===== src/rtl/arm_sequence_controller_if.sv =====
// Position-ROM read port: address and strobe from the sequencer, data back from memory.
interface arm_sequence_controller_if #(
    parameter int unsigned DATA_WIDTH    = 30,
    parameter int unsigned ADDRESS_WIDTH = 4
);
    logic [ADDRESS_WIDTH-1:0] rom_addr;
    logic                     rom_rd;
    logic [DATA_WIDTH-1:0]    rom_data;

    modport master (output rom_addr, output rom_rd, input rom_data);
    modport slave  (input rom_addr, input rom_rd, output rom_data);
endinterface


===== src/rtl/arm_sequence_controller.sv =====
// Steps through the arm position ROM, unpacks each word into X/Y/Z and dwells
// HOLD_CYCLES clocks per position; supports single-shot stepping and looping.
module arm_sequence_controller #(
    parameter int unsigned           DATA_WIDTH    = 30,
    parameter int unsigned           ADDRESS_WIDTH = 4,
    parameter int unsigned           NUM_POSITIONS = 16,
    parameter int unsigned           HOLD_CYCLES   = 50_000_000,
    parameter logic [DATA_WIDTH-1:0] END_MARKER    = 30'h3FFF_FFFF
) (
    input  logic                           clk,
    input  logic                           rst,
    input  logic                           start,
    input  logic                           stop,
    input  logic                           step,
    input  logic                           loop_en,
    arm_sequence_controller_if.master      rom,
    output logic [9:0]                     x_out,
    output logic [9:0]                     y_out,
    output logic [9:0]                     z_out,
    output logic                           pos_valid,
    output logic                           busy,
    output logic                           done
);

    localparam int unsigned CNT_W = $clog2(HOLD_CYCLES + 1);
    localparam logic [ADDRESS_WIDTH-1:0] LAST_ADDR = ADDRESS_WIDTH'(NUM_POSITIONS - 1);
    localparam logic [CNT_W-1:0]         HOLD_LAST = CNT_W'(HOLD_CYCLES);

    localparam logic [2:0] ST_IDLE = 3'd0;
    localparam logic [2:0] ST_READ = 3'd1;
    localparam logic [2:0] ST_WAIT = 3'd2;
    localparam logic [2:0] ST_HOLD = 3'd3;
    localparam logic [2:0] ST_DONE = 3'd4;

    logic [2:0]               state_q,  state_d;
    logic [ADDRESS_WIDTH-1:0] addr_q,   addr_d;
    logic                     rd_q,     rd_d;
    logic [9:0]               x_q, y_q, z_q, x_d, y_d, z_d;
    logic                     pv_q,     pv_d;
    logic                     busy_q,   busy_d;
    logic                     done_q,   done_d;
    logic [CNT_W-1:0]         cnt_q,    cnt_d;
    logic                     single_q, single_d;
    logic [ADDRESS_WIDTH-1:0] addr_wrap_c;

    // Single-shot advance wraps back to the first entry after the last one
    assign addr_wrap_c = (addr_q >= LAST_ADDR) ? '0 : addr_q + ADDRESS_WIDTH'(1);

    always_comb begin
        state_d  = state_q;
        addr_d   = addr_q;
        x_d      = x_q;
        y_d      = y_q;
        z_d      = z_q;
        pv_d     = 1'b0;
        cnt_d    = cnt_q;
        single_d = single_q;

        if (stop) begin
            state_d  = ST_IDLE;
            cnt_d    = '0;
            single_d = 1'b0;
        end else begin
            case (state_q)
                ST_IDLE: begin
                    if (start) begin
                        addr_d   = '0;
                        single_d = 1'b0;
                        state_d  = ST_READ;
                    end else if (step) begin
                        single_d = 1'b1;
                        state_d  = ST_READ;
                    end
                end
                ST_READ: state_d = ST_WAIT;
                ST_WAIT: begin
                    if (rom.rom_data == END_MARKER) begin
                        if (single_q) begin
                            addr_d   = '0;
                            single_d = 1'b0;
                            state_d  = ST_IDLE;
                        end else begin
                            state_d  = ST_DONE;
                        end
                    end else begin
                        x_d  = rom.rom_data[29:20];
                        y_d  = rom.rom_data[19:10];
                        z_d  = rom.rom_data[9:0];
                        pv_d = 1'b1;
                        if (single_q) begin
                            addr_d   = addr_wrap_c;
                            single_d = 1'b0;
                            state_d  = ST_IDLE;
                        end else begin
                            cnt_d    = '0;
                            state_d  = ST_HOLD;
                        end
                    end
                end
                ST_HOLD: begin
                    // Dwell ends once HOLD_CYCLES cycles have been counted
                    if (cnt_q == HOLD_LAST) begin
                        if (addr_q < LAST_ADDR) begin
                            addr_d  = addr_q + ADDRESS_WIDTH'(1);
                            state_d = ST_READ;
                        end else if (loop_en) begin
                            addr_d  = '0;
                            state_d = ST_READ;
                        end else begin
                            state_d = ST_DONE;
                        end
                    end else begin
                        cnt_d = cnt_q + CNT_W'(1);
                    end
                end
                ST_DONE: begin
                    if (start) begin
                        addr_d  = '0;
                        state_d = ST_READ;
                    end
                end
                default: state_d = ST_IDLE;
            endcase
        end

        rd_d   = (state_d == ST_READ);
        busy_d = (state_d == ST_READ) || (state_d == ST_WAIT) || (state_d == ST_HOLD);
        done_d = (state_d == ST_DONE);
    end

    always_ff @(posedge clk or negedge rst) begin
        if (!rst) begin
            state_q  <= ST_IDLE;
            addr_q   <= '0;
            rd_q     <= 1'b0;
            x_q      <= '0;
            y_q      <= '0;
            z_q      <= '0;
            pv_q     <= 1'b0;
            busy_q   <= 1'b0;
            done_q   <= 1'b0;
            cnt_q    <= '0;
            single_q <= 1'b0;
        end else begin
            state_q  <= state_d;
            addr_q   <= addr_d;
            rd_q     <= rd_d;
            x_q      <= x_d;
            y_q      <= y_d;
            z_q      <= z_d;
            pv_q     <= pv_d;
            busy_q   <= busy_d;
            done_q   <= done_d;
            cnt_q    <= cnt_d;
            single_q <= single_d;
        end
    end

    assign rom.rom_addr = addr_q;
    assign rom.rom_rd   = rd_q;
    assign x_out        = x_q;
    assign y_out        = y_q;
    assign z_out        = z_q;
    assign pos_valid    = pv_q;
    assign busy         = busy_q;
    assign done         = done_q;

endmodule


===== src/flat_wrapper.sv =====
// flat-port wrapper written by rule: the top's interface ports become plain ports
module arm_sequence_controller_flat 
#(
    parameter int unsigned           DATA_WIDTH    = 30,
    parameter int unsigned           ADDRESS_WIDTH = 4,
    parameter int unsigned           NUM_POSITIONS = 16,
    parameter int unsigned           HOLD_CYCLES   = 50_000_000,
    parameter logic [DATA_WIDTH-1:0] END_MARKER    = 30'h3FFF_FFFF
)
  (clk, rst, start, stop, step, loop_en, x_out, y_out, z_out, pos_valid, busy, done, rom_rom_addr, rom_rom_rd, rom_rom_data);
  arm_sequence_controller_if #(.DATA_WIDTH(DATA_WIDTH), .ADDRESS_WIDTH(ADDRESS_WIDTH)) rom_i ();
  input  logic clk;
  input  logic rst;
  input  logic start;
  input  logic stop;
  input  logic step;
  input  logic loop_en;
  output logic [9:0] x_out;
  output logic [9:0] y_out;
  output logic [9:0] z_out;
  output logic pos_valid;
  output logic busy;
  output logic done;
  output wire logic [$bits(rom_i.rom_addr)-1:0] rom_rom_addr;
  output wire logic [$bits(rom_i.rom_rd)-1:0] rom_rom_rd;
  input wire logic [$bits(rom_i.rom_data)-1:0] rom_rom_data;
  assign rom_rom_addr = rom_i.rom_addr;
  assign rom_rom_rd = rom_i.rom_rd;
  assign rom_i.rom_data = rom_rom_data;
  arm_sequence_controller #(.DATA_WIDTH(DATA_WIDTH), .ADDRESS_WIDTH(ADDRESS_WIDTH), .NUM_POSITIONS(NUM_POSITIONS), .HOLD_CYCLES(HOLD_CYCLES), .END_MARKER(END_MARKER)) u_core (.clk(clk), .rst(rst), .start(start), .stop(stop), .step(step), .loop_en(loop_en), .rom(rom_i), .x_out(x_out), .y_out(y_out), .z_out(z_out), .pos_valid(pos_valid), .busy(busy), .done(done));
endmodule

===== config.mk =====
export PLATFORM = asap7
export DESIGN_NAME = arm_sequence_controller_flat
export DESIGN_NICKNAME = d
export VERILOG_FILES = /design/src/rtl/arm_sequence_controller_if.sv /design/src/rtl/arm_sequence_controller.sv /design/src/flat_wrapper.sv
export SDC_FILE = /design/constraint.sdc
export NUM_CORES = 1
export LEC_CHECK = 0
export BUFFER_PORTS_ARGS = -buffer_cell BUFx2_ASAP7_75t_R
export CORE_ASPECT_RATIO = 1.2
export CORE_MARGIN = 0.75
export CORE_UTILIZATION = 40
export CORNER = WC
export CTS_CLUSTER_DIAMETER = 15
export DETAILED_ROUTE_END_ITERATION = 10
export PLACE_DENSITY = 0.61
export SYNTH_ARGS = -nofsm -noshare
export SYNTH_HDL_FRONTEND = slang
export SYNTH_SLANG_ARGS = --single-unit
export TNS_END_PERCENT = 30

===== constraint.sdc =====
# times in ps, capacitances in fF
create_clock -name clk -period 590 [get_ports clk]
set_input_delay 147.5 -clock clk [delete_from_list [all_inputs] [get_ports clk]]
set_output_delay 147.5 -clock clk [all_outputs]
set_load 5 [all_outputs]

==> results of run 1 <==
[logic make-up (layout without fill, tap and decap cells)]
kind of cell,after synthesis,count (layout),share of synthesized area
AOI/OAI and AO/OA,110,110,0.212
other,1,67,0.000824
and+or+nand+nor,125,125,0.221
buffers and inverters,85,169,0.0876
DFF,67,67,0.479
[registers in the layout, indices dropped and copies added (netlist names)]
register,flops
u_core.single_q,1
u_core.pos_valid,1
u_core.done,1
u_core.state_q,2
u_core.y_out,10
u_core.cnt_q,26
u_core.rom.rom_addr,4
u_core.x_out,10
u_core.z_out,10
u_core.rom.rom_rd,1
u_core.busy,1
[power by group through the flow]
stage	Combinational [W]	Sequential (W)	Clock (W)
final	0.000174	0.000132	0.0000802
after global routing	0.000181	0.000134	0.0000845
after CTS	0.000175	0.000133	0.0000810
after detailed placement	0.000174	0.000135	0
after global placement	0.000173	0.000135	0
after floorplan	0.000132	0.000133	0
[synthesized netlist by cell type, drive strengths merged (2+ instances only)]
cell type	instances
DFFASRHQN	67
OR3	14
NOR3	2
AOI21	4
OR5	3
BUF	21
OA211	4
OAI21	17
OR2	10
AND3	10
NAND2	11
AND5	3
AO21	57
AO32	5
NAND3	2
NOR2	9
AO221	3
INV	64
AND4	9
AND2	37
OR4	15
OA21	16
[final cells by class]
type / instances / area, sq um
fillers: 713 / 64.7
clock buffers: 16 / 1.90
inverters: 64 / 2.80
multi-input cells: 235 / 23.0
well taps: 92 / 2.68
flip-flops and latches: 67 / 25.4
tie cells: 67 / 2.93
repair buffers: 89 / 6.69
[layer usage]
metal,vias to the layer above,global-route usage
M3,211,0.169
M2,2195,0.166
M1,1535,-
M6,0,0
M5,0,0.0311
M4,56,0.0276
M7,-,0
[worst max path at each step]
stage	depth (start not counted)	slack (ps)	startpoint	to
after floorplan	8	48	u_core.cnt_q[14]	u_core.cnt_q[20]
after global placement	8	40	rom_rom_data[15]	u_core.y_out[8]
after detailed placement	8	37	rom_rom_data[15]	u_core.cnt_q[11]
after CTS	6	36	u_core.cnt_q[17]	u_core.cnt_q[11]
after global routing	6	21	u_core.cnt_q[17]	u_core.cnt_q[11]
final	6	34	u_core.cnt_q[17]	u_core.cnt_q[11]
[per-stage QoR]
| step | power (W) | hold slack (ps) |
|---|---|---|
| floorplan | 0.000265 | 83.3 |
| global placement | 0.000308 | 86.9 |
| detailed placement | 0.000309 | 87.7 |
| CTS | 0.000388 | 71.1 |
| global route | 0.000400 | 71.4 |
| finish | 0.000386 | 75.2 |
[worst max-delay path, stage by stage (launching register included)]
cell and delay (ps):
DFFASRHQNx1 109, OR5x1 89, OR5x1 82, OR4x1 83
AO221x1 88, OA21x2 50, OAI22x1 20
==> impl_metrics.json, run 1 <==
{
  "clk_path_buf_depth": 2,
  "drc": 0,
  "via_per_inst": 6.34,
  "p_per_area_mw_per_mm2": 5910,
  "crit_path_end_kind": "register",
  "p_leak_nw": 624,
  "yosysUniqueCellTypes": 30,
  "stdcell_count": 630,
  "first_global_vias": 3917,
  "hold_class": "in2reg",
  "final_cell_mix": "86 x BUFx2, 67 x DFFASRHQNx1, 67 x TIEHIx1, 64 x INVx1, 57 x AO21x1",
  "regToRegEndpoint": "u_core.cnt_q[11]",
  "start_util": 0.408,
  "final_net_count": 569,
  "relSlewSlack": 0.298,
  "syn_avg_cell_area_sq_um": 0.137,
  "top_layer": "M5",
  "reg2reg_slack_ps": 34,
  "hold_end": "u_core.done",
  "placementRows": 46,
  "globalplace.congestion": 0.556,
  "postLayoutSetupSlackWorst_ps": 34.4,
  "drtIter0Drc": 73,
  "combPwrFrac": 0.449,
  "clock-root-buffer": "BUFx4",
  "synth_ff_type": "DFFASRHQNx1",
  "p_seq_frac": 0.343,
  "drt-total-wl_mm": 1.09,
  "drive_gt1_frac": 0.322,
  "die_w_microns": 12.0,
  "rr_worst_depth": 6,
  "wl_m4_microns": 82,
  "synth_top_area_cell": "DFFASRHQNx1",
  "cts_setup_buffers": 0,
  "die_h_microns": 14.1,
  "grt_pass1_wl_mm": 1.77,
  "ant_nets": 0,
  "syn_area_sq_um": 53.1,
  "async_reset_ff_frac": 1.00,
  "synth_top_area_frac": 0.479,
  "wl_m3_microns": 550,
  "rsz0062_at_grt": "false",
  "period_share": 0.942,
  "cts_made_buffers": 9,
  "tightest_slew_ps": 225,
  "holdPathStages": 2,
  "wl_per_cell_microns": 1.73,
  "post_cts_resized": 0,
  "grt-ovfl-total": 0,
  "max-cap-violations": 0,
  "ys_seq_area_frac": 0.479,
  "track_usage": 0.0806,
  "worstSetupPathType": "reg2reg",
  "synth_area_leaders": "DFFASRHQNx1 48%, AO21x1 9.4%, AND2x2 6.1%, INVx1 5.3%, OAI21x1 3.7%",
  "htree_levels": 3,
  "hold_viol_final": 0,
  "wl_m2_microns": 412,
  "hpwlAfterDp_microns": 829,
  "dpl_cell_area_sq_um": 63.5,
  "tns_ps": 0,
  "final_max_slew_viol_count": 0,
  "skew_ps": 6.12,
  "p_sw_w": 0.000145,
  "crit_arrival_ps": 613,
  "dp_slack_ps": 37.1,
  "final_util": 0.502,
  "yosys_warnings": 1,
  "diodes": 0,
  "layout_min_cycle_time_ps": 556,
  "via_count": 3997,
  "max_freq_ghz": 1.80,
  "numPortBuffers": 73,
  "outcome": "complete, no violations",
  "io_pins": 74,
  "core_area_sq_um": 130,
  "cts_tree": "done",
  "worst-endpoint-required_ps": 647,
  "power.internal_w": 0.000240,
  "critical_path.max_fanout": 7,
  "swShare": 0.376,
  "grt_max_degree": 48,
  "stdcell_area_sq_um": 65.4,
  "clockPowerShare": 0.208,
  "syn2layout_area_growth_pct": 23.2,
  "rr_startpoint": "u_core.cnt_q[17]",
  "critPathLaunchType": "register",
  "clkSlewWorstSetupHoldPaths_ps": 32,
  "synth_seq_cells": 67,
  "cts-hold-fix-buffers": 0,
  "hp-start": "stop",
  "dr.pass1.iters": 4,
  "dp_cells": 614,
  "clock_sinks": 67,
  "clock_latency_ps": 90,
  "setup_viol": 0,
  "layout_commonest_cell": "BUFx2",
  "die_area_sq_um": 170,
  "power.ir.vdd_worst_mv": 1.71,
  "syn-instance-count": 388
}
Power figures use the tool's default switching activity.
==> run 2, diff against run 1 <==
- clock period: 590 -> 560 ps (I/O delays scaled with it)
==> run 2 against run 1 <==
Die area stayed put. First-iteration DRC count is 99% higher. Critical path type unchanged. Critical path depth stayed put. Register-to-register slack worse by 19 ps. Cell area is 0.27% higher. Routed wire length is 0.18% lower.
==> impl_metrics.json, run 2 (synthesis gave the netlist of run 1 again) <==
{
  "io_pins": 74,
  "power.ir.vdd_worst_mv": 1.63,
  "cts-hold-fix-buffers": 0,
  "largest-register": "u_core.cnt_q",
  "tns_ps": 0,
  "p_per_area_mw_per_mm2": 6120,
  "clk_path_buf_depth": 2,
  "power.total_w": 0.000401,
  "clock_latency_ps": 92,
  "nFillCells": 715,
  "p_leak_nw": 629,
  "drtIter0Drc": 145,
  "max_freq_ghz": 1.84,
  "via_count": 3994,
  "grt_max_degree": 42,
  "largest_reg_flops": 26,
  "drc": 0,
  "cp_cell_sequence": "OR5x1, OR5x1, OR4x1, AO221x1, OA21x2, OAI22x1",
  "crit_path_end_kind": "register",
  "drive_gt1_frac": 0.325,
  "crit_arrival_ps": 603,
  "wl_per_cell_microns": 1.71,
  "ant_nets": 0,
  "cts_tree": "done",
  "critPathLaunchType": "register",
  "post_cts_resized": 0,
  "core_area_sq_um": 130,
  "placementRows": 46,
  "htree_levels": 3,
  "outcome": "complete, no violations",
  "dr.pass1.iters": 2,
  "grt_pass1_wl_mm": 1.78,
  "max-cap-violations": 0,
  "relSlewSlack": 0.338,
  "drt-total-wl_mm": 1.09,
  "layout_commonest_cell": "BUFx2",
  "crit_slowest_cell": "DFFASRHQNx1",
  "syn2layout_area_growth_pct": 23.5,
  "slowest_delay_ps": 98,
  "final_net_count": 572,
  "setup_viol": 0,
  "hold_class": "in2reg",
  "globalplace.congestion": 0.552,
  "clock-root-buffer": "BUFx4",
  "hpwlAfterDp_microns": 813,
  "tightest_slew_ps": 212,
  "final_max_slew_viol_count": 0,
  "hold_viol_final": 0,
  "clkSlewWorstSetupHoldPaths_ps": 34,
  "start_util": 0.408,
  "worst-endpoint-required_ps": 619,
  "cts_setup_buffers": 0,
  "numPortBuffers": 73,
  "dp_slack_ps": 13.8,
  "layout_min_cycle_time_ps": 544,
  "rsz0062_at_grt": "false",
  "diodes": 0,
  "skew_ps": 5.86,
  "critical_path.max_fanout": 7,
  "final_cell_mix": "85 x BUFx2, 67 x DFFASRHQNx1, 67 x TIEHIx1, 64 x INVx1, 57 x AO21x1",
  "grt-ovfl-total": 0,
  "track_usage": 0.0816,
  "crit_top_cell": "OR5x1",
  "cts_made_buffers": 9,
  "die_area_sq_um": 170,
  "clock_sinks": 67,
  "via_per_inst": 6.31,
  "postLayoutSetupSlackWorst_ps": 15.8,
  "first_global_vias": 3790,
  "die_w_microns": 12.0,
  "period_share": 0.972,
  "die_h_microns": 14.1,
  "worstSetupPathType": "reg2reg"
}
run 2: final timing paths:
kind,start,to,slack [ps],cells past startpoint
setup / recovery,u_core.cnt_q[17],u_core.cnt_q[11],16,6
hold / removal,stop,u_core.done,64,2
setup reg to reg,u_core.cnt_q[17],u_core.cnt_q[11],16,6
hold reg to reg,u_core.cnt_q[2],u_core.cnt_q[2],87,1
max in group asynchronous,rst,u_core.z_out[5],356,2
min in group asynchronous,rst,u_core.x_out[4],73,1
run 2: area by class of cell:
type | instances | area (sq um) | area share
Inverter | 64 | 2.80 | 0.0427
Tie cell | 67 | 2.93 | 0.0447
Clock buffer | 11 | 1.30 | 0.0198
Sequential cell | 67 | 25.4 | 0.387
Multi-Input combinational cell | 235 | 23.0 | 0.351
Clock inverter | 5 | 0.423 | 0.00645
Tap cell | 92 | 2.68 | 0.0409
Timing Repair Buffer | 92 | 7.04 | 0.107
run 2: per-layer routing:
| metal | vias to the layer above | global-route usage | wire length, microns |
|---|---|---|---|
| M2 | 2200 | 0.178 | 428 |
| M3 | 205 | 0.158 | 527 |
| M6 | 0 | 0 | 0 |
| M1 | 1541 | - | - |
| M5 | 0 | 0.0321 | 43 |
| M4 | 48 | 0.0329 | 86 |
| M7 | - | 0 | 0 |
run 2: power breakdown:
group / internal [W] / switching (W)
Clock: 0.0000365 / 0.0000416
Combinational: 0.0000791 / 0.000104
Sequential: 0.000127 / 0.0000120
run 2: critical path, delay by kind of cell, from the launching register on:
family	cells	cell delay, ps
and+or+nand+nor	3	252
AOI/OAI and AO/OA	3	159
DFF	1	98
run 2: per-stage QoR:
| step | instance area [sq um] | instances | util | hold slack (ps) |
|---|---|---|---|---|
| 3_3_place_gp | 63.8 | 617 | 0.491 | 89.0 |
| 4_1_cts | 65.6 | 633 | 0.504 | 63.1 |
| 3_5_place_dp | 63.8 | 617 | 0.491 | 88.2 |
| 5_1_grt | 65.6 | 633 | 0.504 | 59.5 |
| 2_1_floorplan | 56.0 | 454 | - | 83.3 |
| 6_report | 65.6 | 633 | 0.504 | 64.5 |
==> run 3, diff against run 2 <==
- BUFFER_PORTS_ARGS: -buffer_cell BUFx2_ASAP7_75t_R -> -buffer_cell BUFx4_ASAP7_75t_R
- CELL_PAD_IN_SITES_DETAIL_PLACEMENT: unset -> 2
- CELL_PAD_IN_SITES_GLOBAL_PLACEMENT: unset -> 2
- CORE_UTILIZATION: 40 -> 37
- PLACE_DENSITY: 0.61 -> 0.8
==> run 3 against run 2 <==
Die area increased by 7.2%. Setup slack improved by 4.1 ps. Non-clock buffer count increased by 3. Cell count increased by 1.1%. Register-to-register slack improved by 4 ps. Clock power decreased by 2%. Total power increased by 4.4%. Critical path depth unchanged. Maximum frequency increased by 0.76%. Critical endpoint unchanged. Largest cell class unchanged. Largest power group unchanged. Highest routed layer unchanged.
==> impl_metrics.json, run 3 (synthesis gave the netlist of run 1 again) <==
{
  "numPortBuffers": 73,
  "p_per_area_mw_per_mm2": 6190,
  "setup_viol": 0,
  "drc": 0,
  "grt-ovfl-total": 0,
  "rr_worst_depth": 6,
  "placementRows": 48,
  "crit_arrival_ps": 597,
  "worst-endpoint-required_ps": 617,
  "clock_sinks": 67,
  "hold_viol_final": 0,
  "max-cap-violations": 0,
  "holdPathStages": 2,
  "clk_path_buf_depth": 2,
  "cts_tree": "done",
  "power.ir.vdd_worst_mv": 2.81,
  "cts_made_buffers": 9,
  "multi_input_area_sq_um": 23.0,
  "via_count": 4136,
  "relSlewSlack": 0.213,
  "dr.pass1.iters": 4,
  "core_area_sq_um": 141,
  "grt_max_degree": 68,
  "wl_per_cell_microns": 2.03,
  "clkSlewWorstSetupHoldPaths_ps": 36,
  "tightest_slew_ps": 252,
  "hpwlAfterDp_microns": 970,
  "rsz0062_at_grt": "false",
  "drt-total-wl_mm": 1.30,
  "tns_ps": 0,
  "largest-register": "u_core.cnt_q",
  "die_h_microns": 14.6,
  "diodes": 0,
  "postLayoutSetupSlackWorst_ps": 19.9,
  "hold_class": "in2reg",
  "dp_slack_ps": 18.0,
  "layout_commonest_cell": "BUFx4",
  "cts_setup_buffers": 0,
  "clock_latency_ps": 92,
  "syn2layout_area_growth_pct": 27.6,
  "clock-root-buffer": "BUFx4",
  "critPathLaunchType": "register",
  "max_freq_ghz": 1.85,
  "final_max_slew_viol_count": 0,
  "start_util": 0.375,
  "die_w_microns": 12.4,
  "grt_pass1_wl_mm": 2.06,
  "ant_nets": 0,
  "critical_path.max_fanout": 7,
  "final_net_count": 575,
  "globalplace.congestion": 0.525,
  "crit_path_end_kind": "register",
  "outcome": "complete, no violations",
  "first_global_vias": 4252,
  "post_cts_resized": 0,
  "skew_ps": 7.14,
  "drtIter0Drc": 64,
  "via_per_inst": 6.46,
  "cts-hold-fix-buffers": 0,
  "regArea_sq_um": 25.4,
  "worstSetupPathType": "reg2reg",
  "period_share": 0.964,
  "die_area_sq_um": 182,
  "htree_levels": 3,
  "nFillCells": 946,
  "io_pins": 74,
  "largest_reg_flops": 26,
  "p_leak_nw": 689,
  "drive_gt1_frac": 0.329,
  "final_cell_mix": "82 x BUFx4, 67 x DFFASRHQNx1, 67 x TIEHIx1, 64 x INVx1, 57 x AO21x1",
  "layout_min_cycle_time_ps": 540,
  "track_usage": 0.0888
}
==> run 3: cell types whose count changed in the layout (fill, tap and decap cells not counted), sizes merged <==
| cell | before | now |
|---|---|---|
| BUF | 103 | 106 |
==> run 3: path summary, 6_finish.rpt <==
kind / startpoint / endpoint / slack [ps]
setup / recovery: u_core.cnt_q[15] / u_core.cnt_q[11] / 20
hold / removal: stop / u_core.done / 66
setup reg to reg: u_core.cnt_q[15] / u_core.cnt_q[11] / 20
hold reg to reg: u_core.cnt_q[2] / u_core.cnt_q[2] / 87
max in group asynchronous: rst / u_core.cnt_q[21] / 398
min in group asynchronous: rst / u_core.rom.rom_addr[0] / 91
==> run 3: worst max-delay path, stage by stage (launching register included) <==
cell         delay, ps
DFFASRHQNx1         95
OR5x1               86
OR5x1               83
OR4x1               81
AO221x1             89
OA21x2              51
OAI22x1             20
==> run 3: area by class of cell <==
| class | count | share of cell area |
|---|---|---|
| clock buffer | 11 | 0.0177 |
| inverter | 64 | 0.0413 |
| clock inverter | 5 | 0.00646 |
| tie | 67 | 0.0433 |
| tap | 96 | 0.0413 |
| sequential | 67 | 0.375 |
| timing repair buffer | 95 | 0.135 |
| multi-input combinational | 235 | 0.339 |
==> run 3: where the power goes <==
group / internal, W / switching (W)
logic: 0.0000973 / 0.000106
clock network: 0.0000335 / 0.0000429
registers: 0.000127 / 0.0000118
==> run 3: metal layers <==
layer / vias up / routed length [microns] / GRT usage
M7: - / 0 / 0
M6: 0 / 0 / 0
M5: 0 / 35 / 0.0284
M4: 41 / 95 / 0.0163
M3: 202 / 683 / 0.196
M2: 2346 / 483 / 0.188
M1: 1547 / - / -
==> run 3: through the flow <==
step                      area, sq um  cells  power, W  utilization  hold slack (ps)
after detailed placement         66.1    624  0.000347        0.467             89.3
after global placement           66.1    624  0.000343        0.467             87.8
after floorplan                  56.0    454  0.000279            -             83.3
final                            67.7    640  0.000419        0.479             66.5
after global routing             67.7    640  0.000434        0.479             60.3
after CTS                        67.7    640  0.000423        0.479             63.9
